==> config.mk <==
export PLATFORM = asap7
export DESIGN_NAME = pipe_ctrl
export DESIGN_NICKNAME = d
export VERILOG_FILES = /design/src/rtl/pipe_ctrl.sv
export SDC_FILE = /design/constraint.sdc
export NUM_CORES = 1
export LEC_CHECK = 0
export ABC_AREA = 1
export BUFFER_PORTS_ARGS = -buffer_cell BUFx2_ASAP7_75t_R
export CAP_MARGIN = 20
export CORE_MARGIN = 2
export CORE_UTILIZATION = 48
export CORNER = BC
export CTS_CLUSTER_SIZE = 40
export DETAILED_ROUTE_END_ITERATION = 16
export GPL_TIMING_DRIVEN = 0
export PLACE_DENSITY = 0.86
export SLEW_MARGIN = 30
export SYNTH_ARGS = -nofsm -noshare
export SYNTH_HDL_FRONTEND = slang
export SYNTH_SLANG_ARGS = --single-unit
==> constraint.sdc <==
# times in ps, capacitances in fF
create_clock -name clk -period 540 [get_ports clk]
set_input_delay 108 -clock clk [delete_from_list [all_inputs] [get_ports clk]]
set_output_delay 108 -clock clk [all_outputs]
set_load 1 [all_outputs]
==> src/rtl/pipe_ctrl.sv <==
// Pipeline hazard/trap controller: sequences stalls, flushes and PC redirects
// for the five-stage core, including trap entry/return and the post-reset boot.
module pipe_ctrl #(
  parameter logic [31:0] RESET_PC     = 32'h0000_0000,
  parameter int          DRAIN_CYCLES = 2
) (
  input  logic        clk,
  input  logic        rst_n,
  input  logic        dmem_busy,
  input  logic        data_hazard,
  input  logic        branch_taken,
  input  logic [31:0] branch_target,
  input  logic        ex_ins_misalign,
  input  logic        ex_ins_illegal,
  input  logic        ex_ecall,
  input  logic        ex_ebreak,
  input  logic        ex_trap_return,
  input  logic [31:0] ex_pc,
  input  logic [31:0] mtvec,
  input  logic [31:0] mepc,
  output logic        pipe_flush,
  output logic        pipe_stall,
  output logic        pc_redirect,
  output logic [31:0] pc_target,
  output logic        trap_enter,
  output logic [3:0]  trap_cause,
  output logic [31:0] trap_epc,
  output logic        trap_ret,
  output logic [1:0]  ctrl_state
);

  typedef enum logic [1:0] {
    RUN   = 2'd0,
    STALL = 2'd1,
    DRAIN = 2'd2,
    BOOT  = 2'd3
  } state_t;

  localparam logic [3:0] DRAIN_INIT = 4'(DRAIN_CYCLES - 1);

  state_t     state_reg, state_next;
  logic [3:0] cnt_reg, cnt_next;

  logic ex_valid;
  logic trap_evt;
  logic ret_evt;

  // mtvec is word aligned on redirect; its mode bits are deliberately dropped
  logic unused_mtvec_bits;
  assign unused_mtvec_bits = &{1'b0, mtvec[1:0]};

  assign ex_valid = (ex_pc != 32'hffff_ffff);
  assign trap_evt = ex_valid & (ex_ins_misalign | ex_ins_illegal | ex_ecall | ex_ebreak);
  assign ret_evt  = ex_valid & ex_trap_return;

  always_ff @(posedge clk or negedge rst_n) begin
    if (!rst_n) begin
      state_reg <= BOOT;
      cnt_reg   <= 4'd0;
    end else begin
      state_reg <= state_next;
      cnt_reg   <= cnt_next;
    end
  end

  always_comb begin
    state_next  = state_reg;
    cnt_next    = cnt_reg;
    pipe_flush  = 1'b0;
    pipe_stall  = 1'b0;
    pc_redirect = 1'b0;
    pc_target   = 32'd0;
    trap_enter  = 1'b0;
    trap_cause  = 4'd0;
    trap_epc    = 32'd0;
    trap_ret    = 1'b0;

    case (state_reg)
      BOOT: begin
        pipe_flush  = 1'b1;
        pc_redirect = 1'b1;
        pc_target   = RESET_PC;
        state_next  = DRAIN;
        cnt_next    = DRAIN_INIT;
      end

      DRAIN: begin
        pipe_flush = 1'b1;
        if (dmem_busy) begin
          pipe_stall = 1'b1;
        end else if (cnt_reg == 4'd0) begin
          state_next = RUN;
        end else begin
          cnt_next = cnt_reg - 4'd1;
        end
      end

      // STALL with dmem_busy released behaves exactly like RUN in that cycle
      default: begin
        if (dmem_busy) begin
          pipe_stall = 1'b1;
          state_next = STALL;
        end else if (trap_evt) begin
          trap_enter  = 1'b1;
          pipe_flush  = 1'b1;
          pc_redirect = 1'b1;
          pc_target   = {mtvec[31:2], 2'b00};
          trap_epc    = ex_pc;
          if (ex_ins_misalign)     trap_cause = 4'd0;
          else if (ex_ins_illegal) trap_cause = 4'd2;
          else if (ex_ebreak)      trap_cause = 4'd3;
          else                     trap_cause = 4'd11;
          state_next  = DRAIN;
          cnt_next    = DRAIN_INIT;
        end else if (ret_evt) begin
          trap_ret    = 1'b1;
          pipe_flush  = 1'b1;
          pc_redirect = 1'b1;
          pc_target   = mepc;
          state_next  = DRAIN;
          cnt_next    = DRAIN_INIT;
        end else begin
          state_next = RUN;
          if (branch_taken) begin
            pipe_flush  = 1'b1;
            pc_redirect = 1'b1;
            pc_target   = branch_target;
          end
        end
      end
    endcase
  end

  assign ctrl_state = state_reg;

endmodule

; ---- Word level (Yosys, flattened, before mapping)
; Index checks and enable logic that the tools add are counted.
[classes]
addsub = 1
n_eq_ne = 7
mux = 41
bitwise = 5
reduce_logical = 5
[op_table]
columns = operator, count
row1 = 32-bit two-way mux, 8
row2 = 4-bit two-way mux, 11
row3 = 32-bit inequality test (second input constant), 1
row4 = 1-bit two-way mux, 14
row5 = 2-bit two-way mux, 5
row6 = 4-bit case mux with 2 select lines, 1
row7 = 2-bit inequality test (second input constant), 3
row8 = 2-bit equality test (second input constant), 2
row9 = 4-bit zero test, 1
row10 = 2-bit case mux with 2 select lines, 1
row11 = 4-bit AND reduction, 1
row12 = 4-bit nonzero test, 1
row13 = 4-bit by 1-bit subtractor with 4-bit output (second input constant), 1
row14 = 1-bit bitwise OR, 3
row15 = 1-bit AND, 2
row16 = 2-bit by 1-bit inequality test with 1-bit output (second input constant), 1
row17 = 1-bit case mux with 2 select lines, 1
row18 = 2-bit AND reduction, 1
row19 = 2-bit OR reduction, 1
[totals]
ff_bits = 6
in_bits = 138
output_inout_bits = 75

; ---- Logic depth before layout (Yosys ltp)
; Gate-level depths: netlist (run 1).
[depth]
depth_word = 7
depth_mapped = 10

; ---- Worst setup path after synthesis (run 1)
; Ideal clock, no wire load.
[synth_path]
path_type = in2out
from = in ex_pc[22]
to = out pc_target[10]
t_arrival_ps = 232.7
setup_slack_ps = 199.3
cell_stages = 10
path_cell_list = NAND2x1 NOR2x2 NAND2x2 NOR2x2 AOI21x1 BUFx6f BUFx12f AND2x4 NOR2x1 AOI21x1
[synth_between]
elab_chain_cells = 6
[synth_rtl]
columns = item, line
row1 = from (decl), 18  ; input logic [31:0] ex_pc,
row2 = 32-bit inequality test (*), 52  ; assign ex_valid = (ex_pc != 32'hffff_ffff);
row3 = 1-bit AND, 54  ; assign ret_evt = ex_valid & ex_trap_return;
row4 = 32-bit two-way mux, 115  ; end else if (ret_evt) begin
row5 = 32-bit two-way mux (*), 103  ; end else if (trap_evt) begin
row6 = 32-bit two-way mux (*), 100  ; if (dmem_busy) begin
row7 = 32-bit two-way mux (*), 78  ; case (state_reg)
row8 = to (decl), 24  ; output logic [31:0] pc_target,
; Every way passes the cells marked *; elsewhere a longest branch is shown, timed or not.

; ---- Worst setup path in the final report (run 1)
[layout_path]
from = in ex_pc[22]
to = out pc_target[6]
; The elaborated chain is that of the path after synthesis.

==> summary.md, run 1 <==
| Metric | Value |
|---|---|
| Sequential element share of the synthesized area | `5.93%` |
| Max_slew headroom | `83.7%` |
| Synth area leaders | `NOR2x1, NAND2x1, NAND3x1, AOI21x1, AND3x1` |
| Number of flip-flops in the largest register | `4` |
| Synth area leader | `NOR2x1` |
| Detailed placer's ending HPWL | `1200 um` |
| Routed Antenna Nets | `0` |
| Worst Hold Depth | `1` |
| Nets | `712` |
| DRT Wirelength | `1320 um` |
| Compound-Gate Fraction of Synth Area | `13.8%` |
| Hold WC Path Type | `reg2reg` |
| Tmin final | `384 ps` |
| CORE AREA | `76.5 um^2` |
| Num CTS Buffers | `3` |
| Drt pass-1 iters | `4` |
| Synth cell types | `26` |
| First-pass GRT wire length | `2010 um` |
| Die W | `12.9 um` |
| Grt ovf | `0` |
| Leakage power | `37.6 nW` |
| Worst skew pair latency | `27 ps` |
| Crit path max fanout | `10` |
| CP Data Required Time | `432 ps` |
| Reg2Reg Capture Point | `cnt_reg[1]` |
| Clk_skew | `0.950 ps` |
| Share of layout cells above drive strength 1 | `53.7%` |
| Crit-path slowest cell | `BUFx3` |
| Vias in the first global route | `4055` |
| Arr. time, crit path | `276 ps` |
| Post-CTS sizing | `0` |
| R2R cell count | `8` |
| Clk pin slew, worst setup/hold paths | `9 ps` |
| Routed vias | `3881` |
| CTS tree | `built` |
| Die height | `12.9 um` |
| Crit. End Element | `output pin` |
| Area of the multi-input gates | `32.3 um^2` |
| Hold Violations, Final | `0` |
| Setup bufs post-CTS | `0` |
| HP Start | `cnt_reg[3]` |
| FMAX | `2.61 GHz` |
| Post-Synthesis Cells | `357` |
| Row count | `32` |
| Max-slew violation count | `0` |
| Area share of the largest cell type after synthesis | `14.4%` |
| Max-Cap Viols | `0` |
| Main combinational cell family by area after synthesis | `simple AND/OR/NAND/NOR gates` |
| Post-synthesis adder-cell area fraction | `0%` |
| #FFs+latches synth | `6` |
| Most common cell after layout, fill and taps aside | `BUFx2` |
| Avg WL per Cell | `2.08 um` |
| Layout Utilization | `72.8%` |
| Drt drc | `0` |
| Power, Total | `261 uW` |
| Hold Path Sink | `cnt_reg[3]` |
| Place WS | `157 ps` |
| Worst Slack Setup Final | `156 ps` |
| P per Cell Area | `4680 nW/um^2` |
| Final setup fails | `0` |
| Crit Path Category | `in2out` |
| Initial drt markers | `78` |
| Die area | `167 um^2` |
| Crit-path cells | `BUFx2 -> NAND2x1 -> NOR2x2 -> NAND2x2 -> NOR2x2 -> AOI21x1 -> INVx1 -> BUFx3 -> NAND3x1 -> AOI21x1 -> BUFx2` |
| Max Buffers Root-to-Sink | `2` |
| FF-to-FF Start | `ctrl_state[1]` |
| Register area | `2.27 um^2` |
| Worst path max stage delay | `27 ps` |
| PortBufs | `207` |
| Simple-Gate Fraction of Synth Area | `70.0%` |
| # fillers | `444` |
| Ports | `213` |
| Gpl congestion | `0.603` |
| Crit start category | `input port` |
| Part of the cycle the worst path needs | `71.1%` |
| XOR/XNOR share of the synthesized area | `0.418%` |
| Largest net degree at the start of global routing | `11` |
| CTS Hold Bufs | `0` |
| Worst slew pin tran | `52.2 ps` |
| Syn. warnings | `1` |
| Htree depth | `1` |
| Initial core utilization | `50.1%` |
| Setup_tns | `0 ps` |
| Reg-to-reg slack, setup | `360 ps` |
| Commonest non-fill, non-tap cells in the layout | `BUFx2, NOR2x1, NAND2x1` |
| Worst vdd rail ir drop | `1.32 mV` |
| Status | `finished, final reports clean` |
| RSZ-0062 raised after global routing | `no` |
| ANT cells | `0` |
| Root Driver | `BUFx2` |
| GRT Resource Usage Total | `9.30%` |
| Mapped Area | `38.3 um^2` |
| Mean Syn Cell Area | `0.107 um^2` |
| CTS sink count | `6` |
| Vias/cell | `6.10` |
| Layout area overhead | `45.4%` |
## cells by family after synthesis
group,Yosys count
simple gates,251
buf+inv,51
compound gates,46
flops,6
other cells,2
xor+xnor,1
## routing by layer
layer | vias to the layer above | global-route usage, % | wire length, um
M7 | - | 0 | 0
M6 | 0 | 0 | 0
M5 | 0 | 5.12 | 135
M4 | 117 | 7.19 | 250
M3 | 322 | 17.1 | 543
M2 | 1885 | 16.7 | 393
M1 | 1557 | - | -
## Yosys cell counts
library cell and count:
AND2x2 17, AND2x4 20, AND3x1 36, AND4x1 1, AO21x1 3, AOI21x1 34
AOI22x1 1, BUFx12f 2, BUFx2 14, BUFx3 11, BUFx6f 1, DFFASRHQNx1 6
INVx1 21, INVx2 2, NAND2x1 56, NAND2x2 15, NAND3x1 30, NOR2x1 63
NOR2x2 11, OA21x2 2, OAI21x1 6, OR2x2 1, OR3x1 1, TIEHIx1 1
TIELOx1 1, XOR2x2 1
## critical path, delay by kind of cell
family	cells	cell delay, ps
buffers and inverters	4	70
AND/OR/NAND/NOR	5	68
AO/OA/AOI/OAI	2	25
## worst max-delay path by stage
stage / start / cells after the start / slack (ps) / endpoint
floorplan: ex_pc[22] / 10 / 199 / pc_target[10]
global placement: ex_pc[22] / 11 / 158 / pc_target[2]
detailed placement: ex_pc[22] / 11 / 157 / pc_target[19]
CTS: ex_pc[22] / 11 / 156 / pc_target[2]
global route: ex_pc[10] / 11 / 148 / pc_target[9]
finish: ex_pc[22] / 11 / 156 / pc_target[6]
## final cells by class
type                    instances  area share (%)
plain buffers                  28            4.76
well taps                      64            3.35
inverters                      23            1.86
clock buffers                   3           0.392
tie cells                       7           0.549
repair buffers                207            27.1
flip-flops and latches          6            4.08
multi-input cells             298            57.9
## power by group
group	switching, mW	internal, mW	leakage [nW]	total [mW]
Clock	0.00624	0.00737	0.130	0.0136
Sequential	0.00359	0.0225	0.664	0.0261
Combinational	0.117	0.104	36.9	0.221
## through the flow
stage          instance area (um^2)  hold slack, ps  cells
3_5_place_dp                   55.5            39.9    633
6_report                       55.7            40.8    636
5_1_grt                        55.7            42.7    636
4_1_cts                        55.7            40.2    636
2_1_floorplan                  38.5            37.3    362
3_3_place_gp                   55.5            38.7    633
Note: power is estimated with default switching activity, not from simulation.
==> inputs of run 2 (changes only) <==
ABC_AREA = 0   (was 1)
CORE_UTILIZATION = 37   (was 48)
PLACE_DENSITY = 0.8   (was 0.86)
clock period = 375 ps   (was 540 ps; I/O delays follow)
==> summary.md, run 2 <==
| Metric | Value |
|---|---|
| Most common cell after layout, fill and taps aside | `BUFx2 (unchanged)` |
| Share of layout cells above drive strength 1 | `64.1% (was 53.7%)` |
| Worst skew pair latency | `26 ps (was 27 ps)` |
| Layout area overhead | `73.7% (was 45.4%)` |
| Root Driver | `BUFx2 (unchanged)` |
| Routed Antenna Nets | `0 (unchanged)` |
| Clk pin slew, worst setup/hold paths | `10 ps (was 9 ps)` |
| Synth Flop Type | `DFFASRHQNx1 (unchanged)` |
| Setup_tns | `0 ps (unchanged)` |
| Synth area leader | `AND3x1 (was NOR2x1)` |
| Count leader, synth | `AND3x1 (was NOR2x1)` |
| Tmin final | `320 ps` |
| CORE AREA | `59.6 um^2 (was 76.5 um^2)` |
| Crit path max fanout | `10 (unchanged)` |
| Vias/cell | `6.67 (was 6.10)` |
| Arr. time, crit path | `245 ps (was 276 ps)` |
| CTS tree | `built (unchanged)` |
| Mean Syn Cell Area | `0.102 um^2 (was 0.107 um^2)` |
| Max-Cap Viols | `0 (unchanged)` |
| RSZ-0062 raised after global routing | `no (unchanged)` |
| GRT Resource Usage Total | `9.51% (was 9.30%)` |
| Place WS | `56.0 ps (was 157 ps)` |
| Syn. warnings | `1 (unchanged)` |
| Cell Area, Placed | `40.4 um^2 (was 55.5 um^2)` |
| Status | `finished, final reports clean (unchanged)` |
| CTS Hold Bufs | `0 (unchanged)` |
| Power, Total | `309 uW (was 261 uW)` |
| Worst vdd rail ir drop | `1.98 mV (was 1.32 mV)` |
| Hold Violations, Final | `0 (unchanged)` |
| Routed M2 length | `362 um (was 393 um)` |
| FF-to-FF Start | `ctrl_state[0] (was ctrl_state[1])` |
| Max-slew violation count | `0 (unchanged)` |
| PortBufs | `208 (was 207)` |
| Ports | `213 (unchanged)` |
| Largest net degree at the start of global routing | `11 (unchanged)` |
| Detailed placer's ending HPWL | `1070 um (was 1200 um)` |
| CTS sink count | `6 (unchanged)` |
| # fillers | `382 (was 444)` |
| Routed vias | `3349 (was 3881)` |
| Worst Hold Depth | `1 (unchanged)` |
| Max_slew headroom | `86.6% (was 83.7%)` |
| Worst slew pin tran | `42.7 ps (was 52.2 ps)` |
| Reg-to-reg slack, setup | `188 ps (was 360 ps)` |
| WL M4 | `315 um (was 250 um)` |
| Post-synth ARST share | `100% (unchanged)` |
| Max Buffers Root-to-Sink | `2 (unchanged)` |
| Avg WL per Cell | `2.40 um (was 2.08 um)` |
| Cell area after layout | `40.6 um^2 (was 55.7 um^2)` |
| R2R cell count | `7 (was 8)` |
| Initial core utilization | `39.2% (was 50.1%)` |
| Nets | `586 (was 712)` |
| Sequential element share of the synthesized area | `9.73% (was 5.93%)` |
| First-pass GRT wire length | `1720 um (was 2010 um)` |
| Clk_skew | `1.03 ps (was 0.950 ps)` |
| Worst Slack Setup Final | `54.6 ps (was 156 ps)` |
| Commonest non-fill, non-tap cells in the layout | `BUFx2, AND3x1, AO21x1 (was BUFx2, NOR2x1, NAND2x1)` |
| Crit start category | `input port (unchanged)` |
| ANT cells | `0 (unchanged)` |
| Area of the multi-input gates | `18.0 um^2 (was 32.3 um^2)` |
| Die area | `143 um^2 (was 167 um^2)` |
| Drt pass-1 iters | `4 (unchanged)` |
| FMAX | `3.12 GHz` |
| Final setup fails | `0 (unchanged)` |
| Part of the cycle the worst path needs | `85.4%` |
| Synth cell types | `26 (unchanged)` |
| Reg2Reg Capture Point | `cnt_reg[1] (unchanged)` |
| Drt drc | `0 (unchanged)` |
| Number of flip-flops in the largest register | `4 (unchanged)` |
| Layout Utilization | `68.1% (was 72.8%)` |
| Die W | `11.9 um (was 12.9 um)` |
| Hold WC Path Type | `reg2reg (unchanged)` |
| Leakage power | `25.7 nW (was 37.6 nW)` |
| P per Cell Area | `7610 nW/um^2 (was 4680 nW/um^2)` |
| Htree depth | `1 (unchanged)` |
| HP Start | `cnt_reg[3] (unchanged)` |
| Hold Path Sink | `cnt_reg[3] (unchanged)` |
| Grt ovf | `0 (unchanged)` |
| CP Data Required Time | `300 ps (was 432 ps)` |
| Post-Synthesis Cells | `230 (was 357)` |
| Setup bufs post-CTS | `0 (unchanged)` |
| Vias in the first global route | `3215 (was 4055)` |
| Post-CTS sizing | `0 (unchanged)` |
| Register area | `2.27 um^2 (unchanged)` |
| M3 WL | `413 um (was 543 um)` |
| DRT Wirelength | `1210 um (was 1320 um)` |
| Num CTS Buffers | `3 (unchanged)` |
| Crit Path Category | `in2out (unchanged)` |
| Row count | `28 (was 32)` |
| Die height | `11.9 um (was 12.9 um)` |
| Synth cell count leaders | `AND3x1, AO21x1, AO32x2 (was NOR2x1, NAND2x1, AND3x1)` |
| Initial drt markers | `91 (was 78)` |
| Synth area leaders | `AND3x1, AO32x2, AO21x1, DFFASRHQNx1, BUFx2 (was NOR2x1, NAND2x1, NAND3x1, AOI21x1, AND3x1)` |
| Crit. End Element | `output pin (unchanged)` |
| Mapped Area | `23.4 um^2 (was 38.3 um^2)` |
| Area share of the largest cell type after synthesis | `25.5% (was 14.4%)` |
| Gpl congestion | `0.628 (was 0.603)` |
| #FFs+latches synth | `6 (unchanged)` |
[run 2: where the power goes]
part	total [mW]	switching, mW	internal [mW]
Combinational	0.246	0.107	0.139
Sequential	0.0436	0.00985	0.0338
Clock	0.0196	0.00897	0.0106
Total	0.309	0.126	0.183
[run 2: area by class of cell]
type,instances,share of cell area [%]
repair buffers,208,37.3
multi-input cells,180,44.3
well taps,56,4.02
plain buffers,31,6.25
clock buffers,3,0.539
inverters,11,1.18
tie cells,7,0.754
flip-flops and latches,6,5.60
[run 2: worst max-delay path by stage]
stage                          from       endpoint  slack (ps)
after global placement    ex_pc[11]   pc_target[8]          56
after CTS                 ex_pc[11]   pc_target[3]          56
after detailed placement  ex_pc[11]   pc_target[3]          56
after floorplan            ex_pc[6]  pc_target[10]          93
after global routing      ex_pc[11]   pc_target[3]          48
final                     ex_pc[14]  pc_target[18]          55
[run 2: stage by stage]
step / hold slack [ps] / std cells
floorplan: 35.6 / 235
global placement: 37.9 / 499
detailed placement: 37.5 / 499
CTS: 37.7 / 502
global route: 39.1 / 502
finish: 37.3 / 502
[run 2: worst max-delay path: stages]
cell	delay, ps
BUFx2	12
AND4x1	25
NAND2x1	7
OR4x1	26
BUFx3	19
AOI21x1	23
BUFx6f	20
AO32x2	21
BUFx2	15
[run 2: cells by family (layout without fill, tap and decap cells)]
group | Yosys count | in the layout | share of synthesized area (%)
other | 2 | 7 | 0.374
DFF | 6 | 6 | 9.73
AOI/OAI and AO/OA | 79 | 79 | 38.1
and+or+nand+nor | 101 | 101 | 38.9
buffers and inverters | 42 | 253 | 12.9
[run 2: per-layer routing]
layer,global-route usage [%],part of all wire (%)
M7,0,0
M2,17.0,30
M6,0,0
M3,15.4,34
M5,4.75,9.5
M4,10.5,26
==> inputs of run 3 (changes only) <==
REMOVE_ABC_BUFFERS = 1   (was unset)
clock period = 356 ps   (was 375 ps; I/O delays follow)
==> summary.md, run 3 (same netlist as run 2, synthesis figures left out) <==
| Metric | Value |
|---|---|
| Status | `finished, final reports clean (unchanged)` |
| Buffers plus inverters on the worst setup path | `2 (was 4)` |
| FF-to-FF Start | `ctrl_state[0] (unchanged)` |
| Layout area overhead | `65.6% (was 73.7%)` |
| Max-Cap Viols | `0 (unchanged)` |
| Crit-path cells | `BUFx2 -> OR4x2 -> AND3x2 -> AND3x1 -> AND2x2 -> BUFx2 (was BUFx2 -> AND4x1 -> NAND2x1 -> OR4x1 -> BUFx3 -> AOI21x1 -> BUFx6f -> AO32x2 -> BUFx2)` |
| Root Driver | `BUFx2 (unchanged)` |
| Max Buffers Root-to-Sink | `2 (unchanged)` |
| CP Data Required Time | `285 ps (was 300 ps)` |
| Internal power | `185 uW (was 183 uW)` |
| Drt pass-1 iters | `4 (unchanged)` |
| Worst slew pin tran | `166 ps (was 42.7 ps)` |
| Hold WC Path Type | `reg2reg (unchanged)` |
| Largest net degree at the start of global routing | `37 (was 11)` |
| Reg-to-reg slack, setup | `171 ps (was 188 ps)` |
| Die area | `143 um^2 (unchanged)` |
| Worst skew pair latency | `26 ps (about the same)` |
| Die W | `11.9 um (unchanged)` |
| Net Sw Frac | `41.5% (was 40.7%)` |
| CORE AREA | `59.6 um^2 (unchanged)` |
| Row count | `28 (unchanged)` |
| Max_slew headroom | `48.0% (was 86.6%)` |
| Clk pin slew, worst setup/hold paths | `9 ps (was 10 ps)` |
| CP most frequent cell | `BUFx2 (unchanged)` |
| Avg WL per Cell | `2.60 um (was 2.40 um)` |
| PortBufs | `208 (unchanged)` |
| Hold Violations, Final | `0 (unchanged)` |
| Routed vias | `3393 (was 3349)` |
| Nets | `560 (was 586)` |
| Crit start category | `input port (unchanged)` |
| Vias/cell | `7.13 (was 6.67)` |
| Worst Slack Setup Final | `16.3 ps (was 54.6 ps)` |
| Routed Antenna Nets | `0 (unchanged)` |
| Arr. time, crit path | `269 ps (was 245 ps)` |
| Crit. End Element | `output pin (unchanged)` |
| Reg2Reg Capture Point | `cnt_reg[1] (unchanged)` |
| Drt drc | `0 (unchanged)` |
| RSZ-0062 raised after global routing | `no (unchanged)` |
| Power, Total | `315 uW (was 309 uW)` |
| First-pass GRT wire length | `1690 um (was 1720 um)` |
| Num CTS Buffers | `3 (unchanged)` |
| CP Depth | `6 (was 9)` |
| Place WS | `-58.2 ps (was 56.0 ps)` |
| CTS sink count | `6 (unchanged)` |
| CTS tree | `built (unchanged)` |
| Clk_skew | `0.979 ps (was 1.03 ps)` |
| Part of the cycle the worst path needs | `95.4%` |
| Switching power | `131 uW (was 126 uW)` |
| Hold Slack | `38.8 ps (was 37.3 ps)` |
| Number of flip-flops in the largest register | `4 (unchanged)` |
| Most common cell after layout, fill and taps aside | `BUFx2 (unchanged)` |
| Initial core utilization | `39.2% (unchanged)` |
| CP Launch Point | `ex_ecall (was ex_pc[14])` |
| Htree depth | `1 (unchanged)` |
| Non-Filler Instances | `476 (was 502)` |
| DRT Wirelength | `1240 um (was 1210 um)` |
| Die height | `11.9 um (unchanged)` |
| R2R cell count | `5 (was 7)` |
| Clock share of power | `6.3% (about the same)` |
| Worst path max stage delay | `65 ps (was 26 ps)` |
| Crit-path slowest cell | `OR4x2 (was OR4x1)` |
| Part of the power in registers | `16.5% (was 14.1%)` |
| GRT Resource Usage Total | `9.54% (was 9.51%)` |
| Crit path max fanout | `35 (was 10)` |
| ANT cells | `0 (unchanged)` |
| Leakage power | `23.6 nW (was 25.7 nW)` |
| Tmin final | `340 ps` |
| Combinational share of power | `77.2% (was 79.5%)` |
| Commonest non-fill, non-tap cells in the layout | `BUFx2, AND3x1, AO21x1 (unchanged)` |
| Ports | `213 (unchanged)` |
| Initial drt markers | `53 (was 91)` |
| Grt ovf | `0 (unchanged)` |
| Crit-path leading delay family | `simple AND/OR/NAND/NOR gates (was buffers and inverters)` |
| Cell Count Post-Placement | `469 (was 499)` |
| Detailed placer's ending HPWL | `1010 um (was 1070 um)` |
| Gpl congestion | `0.591 (was 0.628)` |
| Vias in the first global route | `3124 (was 3215)` |
| Share of layout cells above drive strength 1 | `62.1% (was 64.1%)` |
| Crit Path Category | `in2out (unchanged)` |
| Layout Utilization | `64.9% (was 68.1%)` |
| FMAX | `2.94 GHz` |
| Max-slew violation count | `0 (unchanged)` |
| P per Cell Area | `8140 nW/um^2 (was 7610 nW/um^2)` |
| Critical Path End | `trap_cause[3] (was pc_target[18])` |
| CTS Hold Bufs | `0 (unchanged)` |
| Final setup fails | `0 (unchanged)` |
| Worst vdd rail ir drop | `2.06 mV (was 1.98 mV)` |
## run 3: cell types whose count changed in the layout (fill, tap and decap cells not counted)
cell / change
BUFx6f: -1
OR4x2: +2
AND3x2: +1
BUFx2: -24
BUFx3: -3
AND3x1: -1
## run 3: routing by layer
layer	track usage (%)	vias to the layer above	routed length (um)
M1	-	1273	-
M2	17.5	1664	371
M3	14.3	378	420
M4	11.6	78	331
M5	4.78	0	115
M6	0	0	0
M7	0	-	0
## run 3: power by group through the flow
stage | Clock (mW) | Combinational, mW | Sequential, mW
after global routing | 0.0212 | 0.254 | 0.0529
after global placement | 0 | 0.243 | 0.0519
after CTS | 0.0202 | 0.244 | 0.0519
final | 0.0199 | 0.243 | 0.0519
after detailed placement | 0 | 0.245 | 0.0523
after floorplan | 0 | 0.144 | 0.0504
## run 3: metrics by stage
stage               instance area, um^2  TNS (ps)
global route                       38.7         0
CTS                                38.6         0
global placement                   37.8     -6344
detailed placement                 38.0     -2688
finish                             38.7         0
floorplan                          21.1     -2161
## run 3: how the worst min path moves through the flow
| stage | from | endpoint | cells after the start |
|---|---|---|---|
| final | cnt_reg[3] | cnt_reg[3] | 1 |
| after global routing | rst_n | cnt_reg[2] | 1 |
| after CTS | cnt_reg[3] | cnt_reg[3] | 1 |
| after detailed placement | cnt_reg[3] | cnt_reg[3] | 1 |
| after global placement | cnt_reg[3] | cnt_reg[3] | 1 |
| after floorplan | cnt_reg[3] | cnt_reg[3] | 1 |
## run 3: cell type report
| class | instances | area [um^2] |
|---|---|---|
| tie | 7 | 0.306 |
| timing repair buffer | 211 | 15.5 |
| inverter | 11 | 0.481 |
| multi-input combinational | 182 | 18.2 |
| tap | 56 | 1.63 |
| sequential | 6 | 2.27 |
| clock buffer | 3 | 0.219 |
| fill | 368 | 20.9 |
## run 3: what timing repair did
item / 4_1_cts / 5_1_grt
setup buffers: 2 / 0
cloned: 1 / 1
resized for setup: 2 / 0
pin swaps: 2 / 1
setup endpoints to repair: 70 / 30
